`src/rtl/escalonador_pkg.sv`:
```
// -----------------------------------------------------------------------------
// escalonador_pkg
// Shared definitions for the reservation-station scheduler escalonador_uf:
//   - default widths and entry count
//   - functional-unit opcode constants (opcode = instr[15:12])
//   - FSM state enumeration
//   - reservation entry record
//   - saturating age increment helper (used when PRIORIDADE_IDADE_EN is defined)
// -----------------------------------------------------------------------------
package escalonador_pkg;

   localparam int ESC_N_ENTRIES = 4;
   localparam int ESC_DATA_W    = 16;
   localparam int ESC_INSTR_W   = 16;
   localparam int ESC_TAG_W     = 8;
   localparam int ESC_AGE_W     = 3;

   localparam logic [3:0] OP_ADD = 4'b0000;
   localparam logic [3:0] OP_SUB = 4'b0001;
   localparam logic [3:0] OP_SD  = 4'b0010;
   localparam logic [3:0] OP_LD  = 4'b0011;

   typedef enum logic [1:0] {
      LIVRE    = 2'd0,
      DESPACHO = 2'd1,
      ESPERA   = 2'd2
   } estado_t;

   typedef struct packed {
      logic                   valid;
      logic [ESC_INSTR_W-1:0] instr;
      logic [ESC_TAG_W-1:0]   num;
      logic [ESC_DATA_W-1:0]  v1;
      logic [ESC_DATA_W-1:0]  v2;
      logic                   pend1;
      logic [ESC_TAG_W-1:0]   q1;
      logic                   pend2;
      logic [ESC_TAG_W-1:0]   q2;
      logic [ESC_AGE_W-1:0]   age;
   } entrada_t;

   // Saturating increment: an entry that has seen 7+ younger issues stays at 7.
   function automatic logic [ESC_AGE_W-1:0] idade_inc(input logic [ESC_AGE_W-1:0] a);
      logic [ESC_AGE_W-1:0] r;
      r = (a == 3'd7) ? a : (a + 3'd1);
      return r;
   endfunction

endpackage

```
`src/rtl/escalonador_uf_seletor_pronto.sv`:
```
// -----------------------------------------------------------------------------
// seletor_pronto
// Purely combinational selection of the entry to dispatch.
//   valid, pend1, pend2 : per-entry state flags (bit i = entry i)
//   ages                : per-entry 3-bit ages, only present with PRIORIDADE_IDADE_EN
//   idx                 : selected entry index
//   found               : at least one entry is ready
// Ready = valid && !pend1 && !pend2.
// Default build: lowest-index ready entry wins.
// With macro PRIORIDADE_IDADE_EN: the oldest ready entry wins, ties go to the
// lowest index.
// -----------------------------------------------------------------------------
module seletor_pronto
   import escalonador_pkg::*;
#(
   parameter int N_ENTRIES = ESC_N_ENTRIES,
   parameter int IDX_W     = (N_ENTRIES > 1) ? $clog2(N_ENTRIES) : 1
) (
   input  logic [N_ENTRIES-1:0]           valid,
   input  logic [N_ENTRIES-1:0]           pend1,
   input  logic [N_ENTRIES-1:0]           pend2,
`ifdef PRIORIDADE_IDADE_EN
   input  logic [N_ENTRIES*ESC_AGE_W-1:0] ages,
`endif
   output logic [IDX_W-1:0]               idx,
   output logic                           found
);

   logic [N_ENTRIES-1:0] ready;

   // Ready mask and priority scan; a later entry only takes over when it is
   // strictly better, so ties stay with the lower index.
   always_comb begin
      logic                 take;
`ifdef PRIORIDADE_IDADE_EN
      logic [ESC_AGE_W-1:0] best_age;
      best_age = 3'd0;
`endif
      ready = valid & ~pend1 & ~pend2;
      idx   = '0;
      found = 1'b0;
      take  = 1'b0;
      for (int i = 0; i < N_ENTRIES; i++) begin
`ifdef PRIORIDADE_IDADE_EN
         take     = ready[i] && (!found || (ages[i*ESC_AGE_W +: ESC_AGE_W] > best_age));
         best_age = take ? ages[i*ESC_AGE_W +: ESC_AGE_W] : best_age;
`else
         take     = ready[i] && !found;
`endif
         idx   = take ? IDX_W'(i) : idx;
         found = found | take;
      end
   end

endmodule

```
`src/rtl/escalonador_uf.sv`:
```
// -----------------------------------------------------------------------------
// escalonador_uf
// Reservation-station scheduler in front of one functional unit (FU).
// Holds issued instructions until both operands are known (snooping the CDB),
// then dispatches one entry at a time using the FU enable/available/done
// handshake. Only one instruction is outstanding in the FU at any time.
//
// Ports:
//   clock, reset                 : posedge clock, asynchronous active-high reset
//   issue_valid / issue_ready    : issue handshake (ready while an entry is free)
//   issue_instr, issue_num       : instruction word and its result tag
//   issue_v1/v2, issue_q1/q2,
//   issue_q1_pend/q2_pend        : operand values or producer tags
//   cdb_valid, cdb_tag, cdb_data : common data bus broadcast
//   uf_disponivel, uf_done       : FU available flag and completion pulse
//   disp_en                      : one-cycle dispatch pulse (FU instrEn)
//   disp_instr/num/r1/r2         : dispatched instruction, held until next dispatch
//   ocupacao                     : number of valid entries
//
// Configuration macro: PRIORIDADE_IDADE_EN (age-based selection of the oldest
// ready entry; undefined = strict lowest-index ready entry).
// -----------------------------------------------------------------------------
module escalonador_uf
   import escalonador_pkg::*;
#(
   parameter int N_ENTRIES = ESC_N_ENTRIES,
   parameter int DATA_W    = ESC_DATA_W,
   parameter int INSTR_W   = ESC_INSTR_W,
   parameter int TAG_W     = ESC_TAG_W
) (
   input  logic                           clock,
   input  logic                           reset,
   input  logic                           issue_valid,
   output logic                           issue_ready,
   input  logic [INSTR_W-1:0]             issue_instr,
   input  logic [TAG_W-1:0]               issue_num,
   input  logic [DATA_W-1:0]              issue_v1,
   input  logic [DATA_W-1:0]              issue_v2,
   input  logic                           issue_q1_pend,
   input  logic                           issue_q2_pend,
   input  logic [TAG_W-1:0]               issue_q1,
   input  logic [TAG_W-1:0]               issue_q2,
   input  logic                           cdb_valid,
   input  logic [TAG_W-1:0]               cdb_tag,
   input  logic [DATA_W-1:0]              cdb_data,
   input  logic                           uf_disponivel,
   input  logic                           uf_done,
   output logic                           disp_en,
   output logic [INSTR_W-1:0]             disp_instr,
   output logic [TAG_W-1:0]               disp_num,
   output logic [DATA_W-1:0]              disp_r1,
   output logic [DATA_W-1:0]              disp_r2,
   output logic [$clog2(N_ENTRIES+1)-1:0] ocupacao
);

   localparam int IDX_W = (N_ENTRIES > 1) ? $clog2(N_ENTRIES) : 1;
   localparam int OCC_W = $clog2(N_ENTRIES + 1);

   entrada_t             ent      [N_ENTRIES];
   entrada_t             ent_next [N_ENTRIES];
   entrada_t             nova;
   estado_t              estado;
   estado_t              estado_next;
   logic [N_ENTRIES-1:0] valid_vec;
   logic [N_ENTRIES-1:0] pend1_vec;
   logic [N_ENTRIES-1:0] pend2_vec;
   logic [IDX_W-1:0]     sel_idx;
   logic                 sel_found;
   logic [IDX_W-1:0]     free_idx;
   logic                 accept;
   logic                 dispatch;
   logic [OCC_W-1:0]     ocupacao_next;
`ifdef PRIORIDADE_IDADE_EN
   logic [N_ENTRIES*ESC_AGE_W-1:0] ages_vec;
`endif

   // A free entry always exists while ocupacao is below capacity, so
   // free_idx is meaningful whenever issue_ready is high.
   assign issue_ready = (ocupacao != OCC_W'(N_ENTRIES));
   assign accept      = issue_valid && issue_ready;

   // Flatten registered entry flags for the selector and find the lowest free slot.
   always_comb begin
      logic got_free;
      got_free = 1'b0;
      free_idx = '0;
      for (int i = 0; i < N_ENTRIES; i++) begin
         valid_vec[i] = ent[i].valid;
         pend1_vec[i] = ent[i].pend1;
         pend2_vec[i] = ent[i].pend2;
`ifdef PRIORIDADE_IDADE_EN
         ages_vec[i*ESC_AGE_W +: ESC_AGE_W] = ent[i].age;
`endif
         free_idx = (!ent[i].valid && !got_free) ? IDX_W'(i) : free_idx;
         got_free = got_free | !ent[i].valid;
      end
   end

   seletor_pronto #(
      .N_ENTRIES (N_ENTRIES),
      .IDX_W     (IDX_W)
   ) u_seletor (
      .valid (valid_vec),
      .pend1 (pend1_vec),
      .pend2 (pend2_vec),
`ifdef PRIORIDADE_IDADE_EN
      .ages  (ages_vec),
`endif
      .idx   (sel_idx),
      .found (sel_found)
   );

   // Build the incoming entry, forwarding a same-cycle CDB value into a pending operand.
   always_comb begin
      nova       = '0;
      nova.valid = 1'b1;
      nova.instr = issue_instr;
      nova.num   = issue_num;
      nova.q1    = issue_q1;
      nova.q2    = issue_q2;
      nova.age   = 3'd0;
      if (issue_q1_pend && cdb_valid && (issue_q1 == cdb_tag)) begin
         nova.v1    = cdb_data;
         nova.pend1 = 1'b0;
      end else begin
         nova.v1    = issue_v1;
         nova.pend1 = issue_q1_pend;
      end
      if (issue_q2_pend && cdb_valid && (issue_q2 == cdb_tag)) begin
         nova.v2    = cdb_data;
         nova.pend2 = 1'b0;
      end else begin
         nova.v2    = issue_v2;
         nova.pend2 = issue_q2_pend;
      end
   end

   // FSM next state; a dispatch only fires from LIVRE with a ready entry and an available FU.
   always_comb begin
      estado_next = estado;
      dispatch    = 1'b0;
      case (estado)
         LIVRE: begin
            if (sel_found && uf_disponivel) begin
               dispatch    = 1'b1;
               estado_next = DESPACHO;
            end else begin
               estado_next = LIVRE;
            end
         end
         // The FU samples instrEn on this edge; uf_done is not meaningful yet.
         DESPACHO: estado_next = ESPERA;
         ESPERA: begin
            if (uf_done) begin
               estado_next = LIVRE;
            end else begin
               estado_next = ESPERA;
            end
         end
         default: estado_next = LIVRE;
      endcase
   end

   // Per-entry next state: CDB capture, ageing, dispatch release and issue write.
   // The dispatched entry is valid and the issue target is invalid, so the two
   // never land on the same entry within one edge.
   always_comb begin
      for (int i = 0; i < N_ENTRIES; i++) begin
         ent_next[i] = ent[i];
         if (ent[i].valid && ent[i].pend1 && cdb_valid && (ent[i].q1 == cdb_tag)) begin
            ent_next[i].v1    = cdb_data;
            ent_next[i].pend1 = 1'b0;
         end else begin
            ent_next[i].pend1 = ent[i].pend1;
         end
         if (ent[i].valid && ent[i].pend2 && cdb_valid && (ent[i].q2 == cdb_tag)) begin
            ent_next[i].v2    = cdb_data;
            ent_next[i].pend2 = 1'b0;
         end else begin
            ent_next[i].pend2 = ent[i].pend2;
         end
`ifdef PRIORIDADE_IDADE_EN
         if (accept && ent[i].valid) begin
            ent_next[i].age = idade_inc(ent[i].age);
         end else begin
            ent_next[i].age = ent[i].age;
         end
`else
         ent_next[i].age = 3'd0;
`endif
         if (dispatch && (sel_idx == IDX_W'(i))) begin
            ent_next[i].valid = 1'b0;
         end else if (accept && (free_idx == IDX_W'(i))) begin
            ent_next[i] = nova;
         end else begin
            ent_next[i].valid = ent[i].valid;
         end
      end
   end

   // Occupancy tracks issues in and dispatches out; both on one edge cancel.
   always_comb begin
      case ({accept, dispatch})
         2'b10:   ocupacao_next = ocupacao + OCC_W'(1);
         2'b01:   ocupacao_next = ocupacao - OCC_W'(1);
         default: ocupacao_next = ocupacao;
      endcase
   end

   // FSM state register.
   always_ff @(posedge clock or posedge reset) begin
      if (reset) begin
         estado <= LIVRE;
      end else begin
         estado <= estado_next;
      end
   end

   // Reservation entries and occupancy count.
   always_ff @(posedge clock or posedge reset) begin
      if (reset) begin
         for (int i = 0; i < N_ENTRIES; i++) begin
            ent[i] <= '0;
         end
         ocupacao <= '0;
      end else begin
         for (int i = 0; i < N_ENTRIES; i++) begin
            ent[i] <= ent_next[i];
         end
         ocupacao <= ocupacao_next;
      end
   end

   // Dispatch outputs: pulse on the dispatch edge, payload held until the next
   // dispatch because the FU re-reads instr while it is busy.
   always_ff @(posedge clock or posedge reset) begin
      if (reset) begin
         disp_en    <= 1'b0;
         disp_instr <= '0;
         disp_num   <= '0;
         disp_r1    <= '0;
         disp_r2    <= '0;
      end else begin
         disp_en <= dispatch;
         if (dispatch) begin
            disp_instr <= ent[sel_idx].instr;
            disp_num   <= ent[sel_idx].num;
            disp_r1    <= ent[sel_idx].v1;
            disp_r2    <= ent[sel_idx].v2;
         end else begin
            disp_instr <= disp_instr;
            disp_num   <= disp_num;
            disp_r1    <= disp_r1;
            disp_r2    <= disp_r2;
         end
      end
   end

endmodule

```
`config.mk`:
```
export PLATFORM = asap7
export DESIGN_NAME = escalonador_uf
export DESIGN_NICKNAME = d
export VERILOG_FILES = /design/src/rtl/escalonador_pkg.sv /design/src/rtl/escalonador_uf_seletor_pronto.sv /design/src/rtl/escalonador_uf.sv
export SDC_FILE = /design/constraint.sdc
export NUM_CORES = 1
export LEC_CHECK = 0
export BUFFER_PORTS_ARGS = -buffer_cell BUFx2_ASAP7_75t_R
export CORE_UTILIZATION = 30
export CORNER = TC
export CTS_CLUSTER_SIZE = 14
export DETAILED_ROUTE_END_ITERATION = 10
export PLACE_DENSITY = 0.49
export SYNTH_ARGS = -nofsm -noshare
export SYNTH_HDL_FRONTEND = slang
export SYNTH_SLANG_ARGS = --single-unit
```
`constraint.sdc`:
```
# times in ps, capacitances in fF
create_clock -name clock -period 970 [get_ports clock]
set_input_delay 0 -clock clock [delete_from_list [all_inputs] [get_ports clock]]
set_output_delay 0 -clock clock [all_outputs]
set_load 10 [all_outputs]
```
==> flow_metrics.env, run 1 <==
export IMPL_run_status="finished, final reports clean"
export IMPL_wire_per_inst_um=2.58
export IMPL_post_route_min_period_ps=532
export IMPL_drt_pre_antenna_iters=4
export IMPL_tritoncts="built"
export IMPL_syn_area_per_cell_um2=0.156
export IMPL_grt_first_pass_wirelength_mm=11.4
export IMPL_cellLeakagePower_nw=234
export IMPL_endpoints_failing_setup=0
export IMPL_p_clk_share_pct=13.7
export IMPL_ys_warn_count=1
export IMPL_cp_max_fo=61
export IMPL_seq_power_share_pct=35.2
export IMPL_drc_errors_left=0
export IMPL_r2r_cells=8
export IMPL_effective_utilization_at_floorplan_pct=30.2
export IMPL_vias_per_cell=7.11
export IMPL_wl_m2_mm=3.03
export IMPL_cp_data_required_time_ps=1040
export IMPL_post_cts_repair_setup_buffers=0
export IMPL_cts_num_sinks=361
export IMPL_synth_async_sr_flop_share_pct=100
export IMPL_period_share_pct=54.8
export IMPL_report_final_slew_viol_count=0
export IMPL_ir_worst_vdd_mv=3.22
export IMPL_fillerInstances=4472
export IMPL_total_negative_slack_ps=0
export IMPL_power_combinational_fraction_pct=51.1
export IMPL_multi_input_comb_area_um2=116
export IMPL_synth_yosys_seq_area_share_pct=50.2
export IMPL_finish_net_count=2828
export IMPL_post_route_cells_drive_above_1_share_pct=43.5
export IMPL_rsz0062_at_grt="no"
export IMPL_vias=21349
export IMPL_path_clk_slew_ps=15
export IMPL_totalWireLength_mm=7.75
export IMPL_fin_total_pwr_w=0.00261
export IMPL_detail_route_antenna_nets=0
export IMPL_worst_setup_path_start_kind="flop"
export IMPL_crit_type="flop to flop"
export IMPL_floorplan_die_area_um2=1030
export IMPL_fmax_mhz=1880
export IMPL_end_kind="flop"
export IMPL_cts_root_to_sink_buffers=3
export IMPL_finalCoreUtilization_pct=38.5
export IMPL_power_per_cell_area_nw_per_um2=7510
export IMPL_max_cap_viol_count=0
export IMPL_layout_area_seq_um2=137
export IMPL_via_count_of_the_first_global_routing_pass=19824
export IMPL_maximum_number_of_pins_on_one_net_before_global_route_repair=133
export IMPL_cp_data_arrival_time_ps=602
export IMPL_io_buffers=164
export IMPL_first_iter_violations=456
export IMPL_pre_cts_slack_ps=447
export IMPL_worstHoldPathType="input pin to flop"
export IMPL_hold_depth=6
export IMPL_fp_row_count=111
export IMPL_core_area_um2=901
export IMPL_final_hpwl_from_detailed_placement_mm=4.49
export IMPL_htree_num_levels=1
export IMPL_root_buffer="BUFx8"
export IMPL_globalRouteOverflowTotal=0
export IMPL_highest_signal_layer="M5"
export IMPL_hold_fix_buffer_count_after_cts=495
export IMPL_synthesis_instances=1745
export IMPL_synth_ff_latch_count=361
export IMPL_synth_top_flop_cell="DFFASRHQNx1"
export IMPL_timing_max_slew_rel_slack_pct=13.4
export IMPL_netSwitchingPower_w=0.000989
export IMPL_power_report_internal_total_w=0.00162
export IMPL_timing_clock_skew_ps=10.3
export IMPL_post_synthesis_instance_area_um2=273
export IMPL_final_setup_worst_slack_ps=438
export IMPL_dieHeight_um=32.1
export IMPL_worstSkewPairLatency_ps=100
export IMPL_tritoncts_num_buffers=29
export IMPL_worstMarginPinSlew_ps=277
export IMPL_yosys_cell_types_count=43
export IMPL_floorplan_die_width_um=32.1
export IMPL_final_hold_violation_count=0
export IMPL_grt_usage_pct=8.80
export IMPL_syn2layout_area_growth_pct=27.3
export IMPL_m4_length_um=531
export IMPL_detailroute_wirelength_m3_mm=4.02
export IMPL_switching_share_pct=37.9
export IMPL_routabilityCongestion=0.558
export IMPL_antennaDiodeCount=0
export IMPL_io_pin_count=165
==> metrics by stage <==
| step | cells | cell area [um2] | hold slack, ps |
|---|---|---|---|
| 3_5_place_dp | 2437 | 299 | 27.5 |
| 5_1_grt | 3001 | 347 | 0.216 |
| 4_1_cts | 2962 | 344 | -51.5 |
| 6_report | 3001 | 347 | 5.22 |
| 3_3_place_gp | 2437 | 299 | 26.7 |
| 2_1_floorplan | 2105 | 288 | 7.90 |
==> power by group through the flow <==
stage | Combinational (W) | Clock (W) | Sequential, W
4_1_cts | 0.00133 | 0.000364 | 0.000918
5_1_grt | 0.00139 | 0.000378 | 0.000931
3_3_place_gp | 0.00120 | 0 | 0.000924
3_5_place_dp | 0.00121 | 0 | 0.000926
2_1_floorplan | 0.00107 | 0 | 0.000906
6_report | 0.00133 | 0.000358 | 0.000918
==> worst paths after layout <==
kind | start | to | slack (ps)
worst max-delay path | ent[233] | disp_r2[4] | 438
worst min-delay path | issue_q1[6] | ent[252] | 5
worst max register to register | ent[233] | disp_r2[4] | 438
worst min register to register | disp_r1[14] | disp_r1[14] | 57
max in group asynchronous | reset | ent[215] | 752
min in group asynchronous | reset | ent[133] | 14
==> critical path: stages, from the launching register on <==
cell	delay (ps)
DFFASRHQNx1	94
INVx1	35
AO32x1	45
OAI21x1	18
BUFx6f	60
INVx2	65
BUFx3	66
OA211x2	71
AOI21x1	14
==> flip-flops by register name, indices dropped and copies added (netlist names) <==
register / flops
ent: 300
disp_instr: 16
disp_r1: 16
disp_r2: 16
disp_num: 8
ocupacao: 3
estado: 2
==> logic make-up after synthesis <==
kind of cell	Yosys count	synth area share (%)
XOR/XNOR	70	4.19
buffers and inverters	320	7.29
AND/OR/NAND/NOR	324	11.0
other	1	0.0160
AO/OA/AOI/OAI	669	27.3
flip-flops	361	50.2
==> layer usage <==
metal	vias up	track usage, %
M7	-	0
M6	0	0
M5	0	1.35
M4	152	1.11
M3	1114	19.3
M2	12477	20.8
M1	7606	-
==> layout make-up <==
cell class                 count  area share (%)
tap                          278            2.34
tie                          361            4.55
timing repair buffer         715            15.2
sequential                   361            39.4
inverter                     193            2.48
clock buffer                  30            2.61
multi-input combinational   1063            33.4
==> cells in the mapped netlist, drive strengths merged (40+ instances only) <==
| master | instances | area share (%) |
|---|---|---|
| OA22 | 57 | 3.0 |
| OA211 | 59 | 2.5 |
| AOI21 | 62 | 2.7 |
| INV | 193 | 3.1 |
| AND2 | 40 | 1.4 |
| OA21 | 182 | 6.8 |
| AO21 | 161 | 5.3 |
| NAND2 | 168 | 5.4 |
| AO32 | 67 | 2.9 |
| DFFASRHQN | 361 | 50 |
| BUF | 127 | 4.2 |
| NOR2 | 56 | 1.9 |
==> layout by cell type (no fill, tap or decap), types with 5 or more instances in the layout <==
| cell type | n |
|---|---|
| DFFASRHQNx1 | 361 |
| BUFx16f | 26 |
| OR3x1 | 13 |
| OR4x1 | 9 |
| AO32x1 | 67 |
| XOR2x2 | 33 |
| INVx1 | 190 |
| TIEHIx1 | 361 |
| OR5x1 | 7 |
| NAND2x1 | 168 |
| AO21x1 | 130 |
| BUFx2 | 697 |
| AND3x1 | 8 |
| XNOR2x2 | 23 |
| XNOR2x1 | 12 |
| AND2x2 | 36 |
| AO22x1 | 31 |
| BUFx3 | 12 |
| OA211x2 | 59 |
| OA22x2 | 57 |
| AO21x2 | 31 |
| OA21x2 | 182 |
| AND5x1 | 5 |
| OAI21x1 | 9 |
| AO221x1 | 18 |
| NOR2x1 | 52 |
| AOI22x1 | 19 |
| AOI21x1 | 62 |
| AND4x1 | 11 |
(Power assumes the default switching activity.)
==> run 2: changes to the inputs <==
--- a/config.mk
+++ b/config.mk
@@ -5,12 +5,13 @@
 export SDC_FILE = /design/constraint.sdc
 export NUM_CORES = 1
 export LEC_CHECK = 0
+export ABC_AREA = 1
 export BUFFER_PORTS_ARGS = -buffer_cell BUFx2_ASAP7_75t_R
 export CORE_UTILIZATION = 30
 export CORNER = TC
 export CTS_CLUSTER_SIZE = 14
 export DETAILED_ROUTE_END_ITERATION = 10
-export PLACE_DENSITY = 0.49
+export PLACE_DENSITY = 0.47
 export SYNTH_ARGS = -nofsm -noshare
 export SYNTH_HDL_FRONTEND = slang
 export SYNTH_SLANG_ARGS = --single-unit
==> constraint.sdc (replaced) <==
# times in ps, capacitances in fF
create_clock -name clock -period 550 [get_ports clock]
set_input_delay 0 -clock clock [delete_from_list [all_inputs] [get_ports clock]]
set_output_delay 0 -clock clock [all_outputs]
set_load 10 [all_outputs]
==> run 2 against run 1 <==
Effect of this change:
- global-route usage grew 0.57 points
- non-clock buffer count down 18
- flip-flop and latch count unchanged
- worst setup slack got worse by 330 ps
- register-to-register slack got worse by 330 ps
- utilization down 1.6 points
- first-iteration DRC count decreased by 12%
- critical endpoint is now ent[87]
- largest power group unchanged
==> flow_metrics.env, run 2 <==
export IMPL_synth_yosys_seq_area_share_pct=40.2
export IMPL_post_synthesis_instance_area_um2=341
export IMPL_grt_use_m2_pct=23.2
export IMPL_worstHoldPathType="input pin to flop"
export IMPL_switching_share_pct=47.8
export IMPL_core_area_um2=1130
export IMPL_floorplan_die_area_um2=1270
export IMPL_post_cts_repair_setup_buffers=0
export IMPL_seq_power_share_pct=29.7
export IMPL_power_report_internal_total_w=0.00286
export IMPL_ir_worst_vdd_mv=6.15
export IMPL_yosys_area_top_type_share_pct=40.2
export IMPL_timing_critical_path_cells="AND2x2 -> AOI21x1 -> INVx2 -> NOR2x1 -> BUFx3 -> NOR2x1 -> AO21x1 -> BUFx2"
export IMPL_period_share_pct=80.8
export IMPL_layout_common_cells="BUFx2, AOI21x1, DFFASRHQNx1, TIEHIx1, INVx1"
export IMPL_drt_pre_antenna_iters=4
export IMPL_netSwitchingPower_w=0.00262
export IMPL_totalWireLength_mm=10.0
export IMPL_grt_usage_pct=9.37
export IMPL_total_negative_slack_ps=0
export IMPL_path_clk_slew_ps=15
export IMPL_gr_max_usage_layer="M2"
export IMPL_timing_clock_skew_ps=11.6
export IMPL_fp_row_count=124
export IMPL_synth_largest_area_cell="DFFASRHQNx1"
export IMPL_post_route_cells_drive_above_1_share_pct=25.0
export IMPL_final_hold_violation_count=0
export IMPL_finish_net_count=3433
export IMPL_run_status="finished, final reports clean"
export IMPL_critical_path_most_common_cell="NOR2x1"
export IMPL_report_final_slew_viol_count=0
export IMPL_maximum_number_of_pins_on_one_net_before_global_route_repair=144
export IMPL_tritoncts_num_buffers=29
export IMPL_gr_util_m3_pct=19.2
export IMPL_cellLeakagePower_nw=255
export IMPL_syn2layout_area_growth_pct=22.0
export IMPL_synthTopCellsByCount="AOI21x1, DFFASRHQNx1, INVx1"
export IMPL_routabilityCongestion=0.563
export IMPL_io_buffers=164
export IMPL_vias_per_cell=7.07
export IMPL_worstSkewPairLatency_ps=102
export IMPL_cp_max_fo=50
export IMPL_synth_ff_latch_count=361
export IMPL_cell_area_placed_um2=371
export IMPL_final_hpwl_from_detailed_placement_mm=6.26
export IMPL_synth_top_cells_by_area="DFFASRHQNx1, AOI21x1, NOR2x1, NOR3x1, OAI21x1"
export IMPL_layoutNonFillerInstCount=3639
export IMPL_crit_type="flop to flop"
export IMPL_rsz0062_at_grt="no"
export IMPL_io_pin_count=165
export IMPL_floorplan_die_width_um=35.7
export IMPL_synth_async_sr_flop_share_pct=100
export IMPL_detail_route_antenna_nets=0
export IMPL_power_per_cell_area_nw_per_um2=13200
export IMPL_power_combinational_fraction_pct=58.6
export IMPL_cts_num_sinks=361
export IMPL_drc_errors_left=0
export IMPL_synth_top_flop_cell="DFFASRHQNx1"
export IMPL_largest_register="ent"
export IMPL_syn_area_per_cell_um2=0.143
export IMPL_endpoints_failing_setup=0
export IMPL_worst_setup_path_start_kind="flop"
export IMPL_m4_usage_pct=1.55
export IMPL_fmax_mhz=2250
export IMPL_max_cap_viol_count=0
export IMPL_flip_flop_count_of_the_largest_register_all_copies_and_words_added=300
export IMPL_first_iter_violations=400
export IMPL_timing_max_slew_rel_slack_pct=7.01
export IMPL_most_frequent_standard_cell_in_the_layout_excluding_fill_and_tap_cells="BUFx2"
export IMPL_htree_num_levels=1
export IMPL_wire_per_inst_um=2.75
export IMPL_vias=25714
export IMPL_antennaDiodeCount=0
export IMPL_place_inst=3129
export IMPL_most_frequent_cell_after_synthesis="AOI21x1"
export IMPL_synthesis_instances=2390
export IMPL_cell_area_after_layout_um2=416
export IMPL_grt_first_pass_wirelength_mm=14.7
export IMPL_p_clk_share_pct=11.7
export IMPL_ys_warn_count=1
export IMPL_crit_slowest_cell="DFFASRHQNx1"
export IMPL_tritoncts="built"
export IMPL_root_buffer="BUFx8"
export IMPL_cp_data_arrival_time_ps=537
export IMPL_post_route_min_period_ps=444
export IMPL_globalRouteOverflowTotal=0
export IMPL_cts_root_to_sink_buffers=3
export IMPL_effective_utilization_at_floorplan_pct=30.3
export IMPL_yosys_cell_types_count=29
export IMPL_cp_data_required_time_ps=643
export IMPL_end_kind="flop"
export IMPL_worstMarginPinSlew_ps=298
export IMPL_via_count_of_the_first_global_routing_pass=23683
export IMPL_max_stage_delay_ps=73
export IMPL_dieHeight_um=35.7
run 2: cell count changes after synthesis, moves of 59 or more:
cell     delta
NOR2x1    +221
OA21x2    -180
NOR3x1    +141
OAI21x1   +168
AO32x1     -67
OA211x2    -59
NAND3x1   +102
AOI21x1   +319
INVx1     +117
run 2: through the flow:
stage          hold WS [ps]  worst slack, ps  util, %  power [W]
6_report               7.22              106     36.9    0.00549
2_1_floorplan          7.33             56.1        -    0.00424
3_3_place_gp           30.0              138     33.0    0.00467
4_1_cts              0.0806              126     36.9    0.00551
5_1_grt                2.80             87.1     36.9    0.00571
3_5_place_dp           30.2              135     33.0    0.00469
run 2: cells by family (layout without fill, tap and decap cells):
| kind of cell | count (synthesis) | after routing | synth area share [%] |
|---|---|---|---|
| simple gates | 750 | 750 | 24.7 |
| xor+xnor | 79 | 79 | 3.72 |
| buf+inv | 462 | 1040 | 7.49 |
| compound gates | 737 | 737 | 23.9 |
| flops | 361 | 361 | 40.2 |
| other cells | 1 | 361 | 0.0128 |
run 2: path summary, 6_finish.rpt:
| path | cells past startpoint | slack [ps] | endpoint | from |
|---|---|---|---|---|
| setup / recovery | 8 | 106 | ent[87] | ocupacao[0] |
| hold / removal | 9 | 7 | ent[278] | issue_v1[7] |
| hold reg to reg | 1 | 69 | ocupacao[1] | ocupacao[1] |
| setup reg to reg | 8 | 106 | ent[87] | ocupacao[0] |
| max in group asynchronous | 7 | 417 | ent[224] | reset |
| min in group asynchronous | 7 | 14 | ent[112] | reset |
run 2: critical path: cells and delay by family (launching register included):
kind                   cells  cell delay, ps
AOI/OAI and AO/OA          2              74
DFF                        1              73
and+or+nand+nor            3             118
buffers and inverters      3             118
run 2: area by class of cell:
cell class / count / area [um2]
clock buffer: 30 / 9.07
tie: 361 / 15.8
tap: 311 / 9.07
sequential: 361 / 137
inverter: 313 / 13.9
fill: 5610 / 711
timing repair buffer: 697 / 52.7
multi-input combinational: 1566 / 178
run 2: power groups by stage:
stage	sequential [W]	combinational (W)	clock, W
3_3_place_gp	0.00164	0.00303	0
3_5_place_dp	0.00164	0.00305	0
4_1_cts	0.00163	0.00323	0.000655
6_report	0.00163	0.00321	0.000644
5_1_grt	0.00165	0.00338	0.000681
2_1_floorplan	0.00161	0.00262	0
run 2: routing by layer:
layer / share of wire, % / routed length (um) / vias to the layer above
M1: - / - / 9231
M2: 42 / 4190 / 15078
M3: 49 / 4870 / 1237
M4: 7.1 / 707 / 166
M5: 2.4 / 240 / 2
M6: 0 / 0 / 0
M7: 0 / 0 / -
run 2: timing repair:
action | in CTS | in global routing
hold endpoints to repair | 445 | 2
hold buffers | 478 | 2
endpoints found under the setup margin | 0 | 0
==> run 3: changes to the inputs <==
==> constraint.sdc (replaced) <==
# times in ps, capacitances in fF
create_clock -name clock -period 420 [get_ports clock]
set_input_delay 0 -clock clock [delete_from_list [all_inputs] [get_ports clock]]
set_output_delay 0 -clock clock [all_outputs]
set_load 10 [all_outputs]
==> run 3 against run 2 <==
Effect of this change:
- clock skew grew 0.89 ps
- routed wire length decreased by 1.6%
- fmax is 12% higher
- flip-flop and latch count is the same
- critical path depth did not move
- clock power up 32%
- non-clock buffer count up 47
- register-to-register slack worse by 84 ps
- utilization increased by 0.43 points
- worst setup slack got worse by 84 ps
==> flow_metrics.env, run 3 (same netlist as run 2, synthesis figures left out) <==
export IMPL_critical_path_n_buffers_inverters=3
export IMPL_final_hpwl_from_detailed_placement_mm=6.42
export IMPL_power_combinational_fraction_pct=58.7
export IMPL_detail_route_antenna_nets=0
export IMPL_flip_flop_count_of_the_largest_register_all_copies_and_words_added=300
export IMPL_fp_row_count=124
export IMPL_max_stage_delay_ps=73
export IMPL_floorplan_die_width_um=35.7
export IMPL_ir_worst_vdd_mv=7.87
export IMPL_total_negative_slack_ps=0
export IMPL_rsz0062_at_grt="no"
export IMPL_post_route_cells_drive_above_1_share_pct=26.1
export IMPL_core_area_um2=1130
export IMPL_drt_pre_antenna_iters=4
export IMPL_worstHoldPathType="input pin to flop"
export IMPL_antennaDiodeCount=0
export IMPL_worstSkewPairLatency_ps=104
export IMPL_io_pin_count=165
export IMPL_grt_usage_pct=9.24
export IMPL_tritoncts="built"
export IMPL_fin_total_pwr_w=0.00721
export IMPL_hold_depth=8
export IMPL_run_status="finished, final reports clean"
export IMPL_cp_max_fo=64
export IMPL_place_inst=3152
export IMPL_worst_setup_path_start_kind="flop"
export IMPL_finish_net_count=3480
export IMPL_timing_max_slew_rel_slack_pct=29.0
export IMPL_dieHeight_um=35.7
export IMPL_cts_root_to_sink_buffers=3
export IMPL_routabilityCongestion=0.572
export IMPL_totalWireLength_mm=9.86
export IMPL_floorplan_die_area_um2=1270
export IMPL_endpoints_failing_setup=0
export IMPL_min_from="cdb_data[2]"
export IMPL_syn2layout_area_growth_pct=23.4
export IMPL_htree_num_levels=1
export IMPL_globalRouteOverflowTotal=0
export IMPL_cellLeakagePower_nw=263
export IMPL_power_report_internal_total_w=0.00377
export IMPL_final_hold_violation_count=0
export IMPL_end_kind="flop"
export IMPL_wl_m2_mm=4.09
export IMPL_seq_power_share_pct=29.5
export IMPL_drc_errors_left=0
export IMPL_p_clk_share_pct=11.8
export IMPL_path_clk_slew_ps=15
export IMPL_endpoint_of_the_most_critical_register_to_register_path="ent[142]"
export IMPL_effective_utilization_at_floorplan_pct=30.3
export IMPL_cp_top_family="simple AND/OR/NAND/NOR gates"
export IMPL_wire_per_inst_um=2.67
export IMPL_r2r_cells=8
export IMPL_timing_critical_path_cells="AND2x2 -> AOI21x1 -> INVx2 -> NOR2x2 -> BUFx6f -> NOR2x1 -> AO21x1 -> BUFx2"
export IMPL_io_buffers=164
export IMPL_grt_first_pass_wirelength_mm=14.6
export IMPL_report_final_slew_viol_count=0
export IMPL_tritoncts_num_buffers=29
export IMPL_cts_num_sinks=361
export IMPL_largest_register="ent"
export IMPL_period_share_pct=94.8
export IMPL_ff_to_ff_setup_slack_ps=22
export IMPL_via_count_of_the_first_global_routing_pass=23830
export IMPL_post_cts_repair_setup_buffers=0
export IMPL_most_frequent_standard_cell_in_the_layout_excluding_fill_and_tap_cells="BUFx2"
export IMPL_r2r_start="ocupacao[1]"
export IMPL_root_buffer="BUFx8"
export IMPL_max_cap_viol_count=0
export IMPL_worstSetupStartpoint="ocupacao[1]"
export IMPL_vias=25587
export IMPL_switching_share_pct=47.6
export IMPL_m4_length_um=712
export IMPL_layoutNonFillerInstCount=3687
export IMPL_vias_per_cell=6.94
export IMPL_maximum_number_of_pins_on_one_net_before_global_route_repair=81
export IMPL_worstMarginPinSlew_ps=227
export IMPL_cp_data_required_time_ps=512
export IMPL_post_route_min_period_ps=398
export IMPL_layout_common_cells="BUFx2, AOI21x1, DFFASRHQNx1, TIEHIx1, INVx1"
export IMPL_power_per_cell_area_nw_per_um2=17100
export IMPL_crit_type="flop to flop"
export IMPL_detailroute_wirelength_m3_mm=4.80
export IMPL_min_to="ent[257]"
export IMPL_crit_slowest_cell="DFFASRHQNx1"
export IMPL_cp_data_arrival_time_ps=491
export IMPL_timing_clock_skew_ps=12.5
export IMPL_fmax_mhz=2510
export IMPL_netSwitchingPower_w=0.00343
export IMPL_first_iter_violations=355
export IMPL_fillerInstances=5630
-- run 3: cell types whose count changed in the layout (fill, tap and decap cells not counted), sizes merged --
cell,change
BUF,+47
INV,+1
-- run 3: routing by layer --
| metal | track usage, % | share of wire, % |
|---|---|---|
| M4 | 1.58 | 7.2 |
| M2 | 22.8 | 41 |
| M5 | 1.67 | 2.6 |
| M6 | 0 | 0 |
| M3 | 18.9 | 49 |
| M7 | 0 | 0 |
-- run 3: final cells by class --
| cell class | count | area (um2) | share of cell area [%] |
|---|---|---|---|
| tie | 361 | 15.8 | 3.76 |
| tap | 311 | 9.07 | 2.16 |
| timing repair buffer | 744 | 57.3 | 13.6 |
| sequential | 361 | 137 | 32.5 |
| clock buffer | 30 | 9.07 | 2.16 |
| clock inverter | 1 | 0.146 | 0.0347 |
| multi-input combinational | 1566 | 178 | 42.4 |
| inverter | 313 | 13.9 | 3.31 |
-- run 3: worst max path at each step --
| stage | end | cells after the start | slack, ps |
|---|---|---|---|
| final | ent[142] | 8 | 22 |
| after global routing | ent[142] | 8 | 10 |
| after CTS | ent[276] | 10 | 36 |
| after detailed placement | ent[182] | 6 | 55 |
| after global placement | disp_r1[6] | 9 | 56 |
| after floorplan | ent[255] | 8 | 77 |
-- run 3: through the flow --
stage          util (%)  area (um2)  hold WS, ps  setup slack, ps
5_1_grt            37.3         420         1.55             10.4
2_1_floorplan         -         357         7.33             77.3
3_5_place_dp       33.2         374         24.2             55.0
3_3_place_gp       33.2         374         26.3             55.5
4_1_cts            37.3         420        0.144             36.4
6_report           37.3         420         6.72             21.8
-- run 3: worst min-delay path, stage by stage --
cell and delay, ps:
BUFx2 15, BUFx2 17, BUFx2 22, BUFx2 27, OAI21x1 12, NOR2x1 11
NOR2x1 12, NAND2x1 8
-- run 3: what timing repair did --
item,CTS,global route
hold endpoints to repair,625,0
setup endpoints to repair,0,1
hold buffers,504,0
-- run 3: power by group through the flow --
stage               sequential (W)  combinational, W  clock (W)
detailed placement         0.00215           0.00402          0
global placement           0.00214           0.00400          0
global route               0.00215           0.00446   0.000898
floorplan                  0.00211           0.00344          0
finish                     0.00212           0.00423   0.000850
CTS                        0.00213           0.00426   0.000866
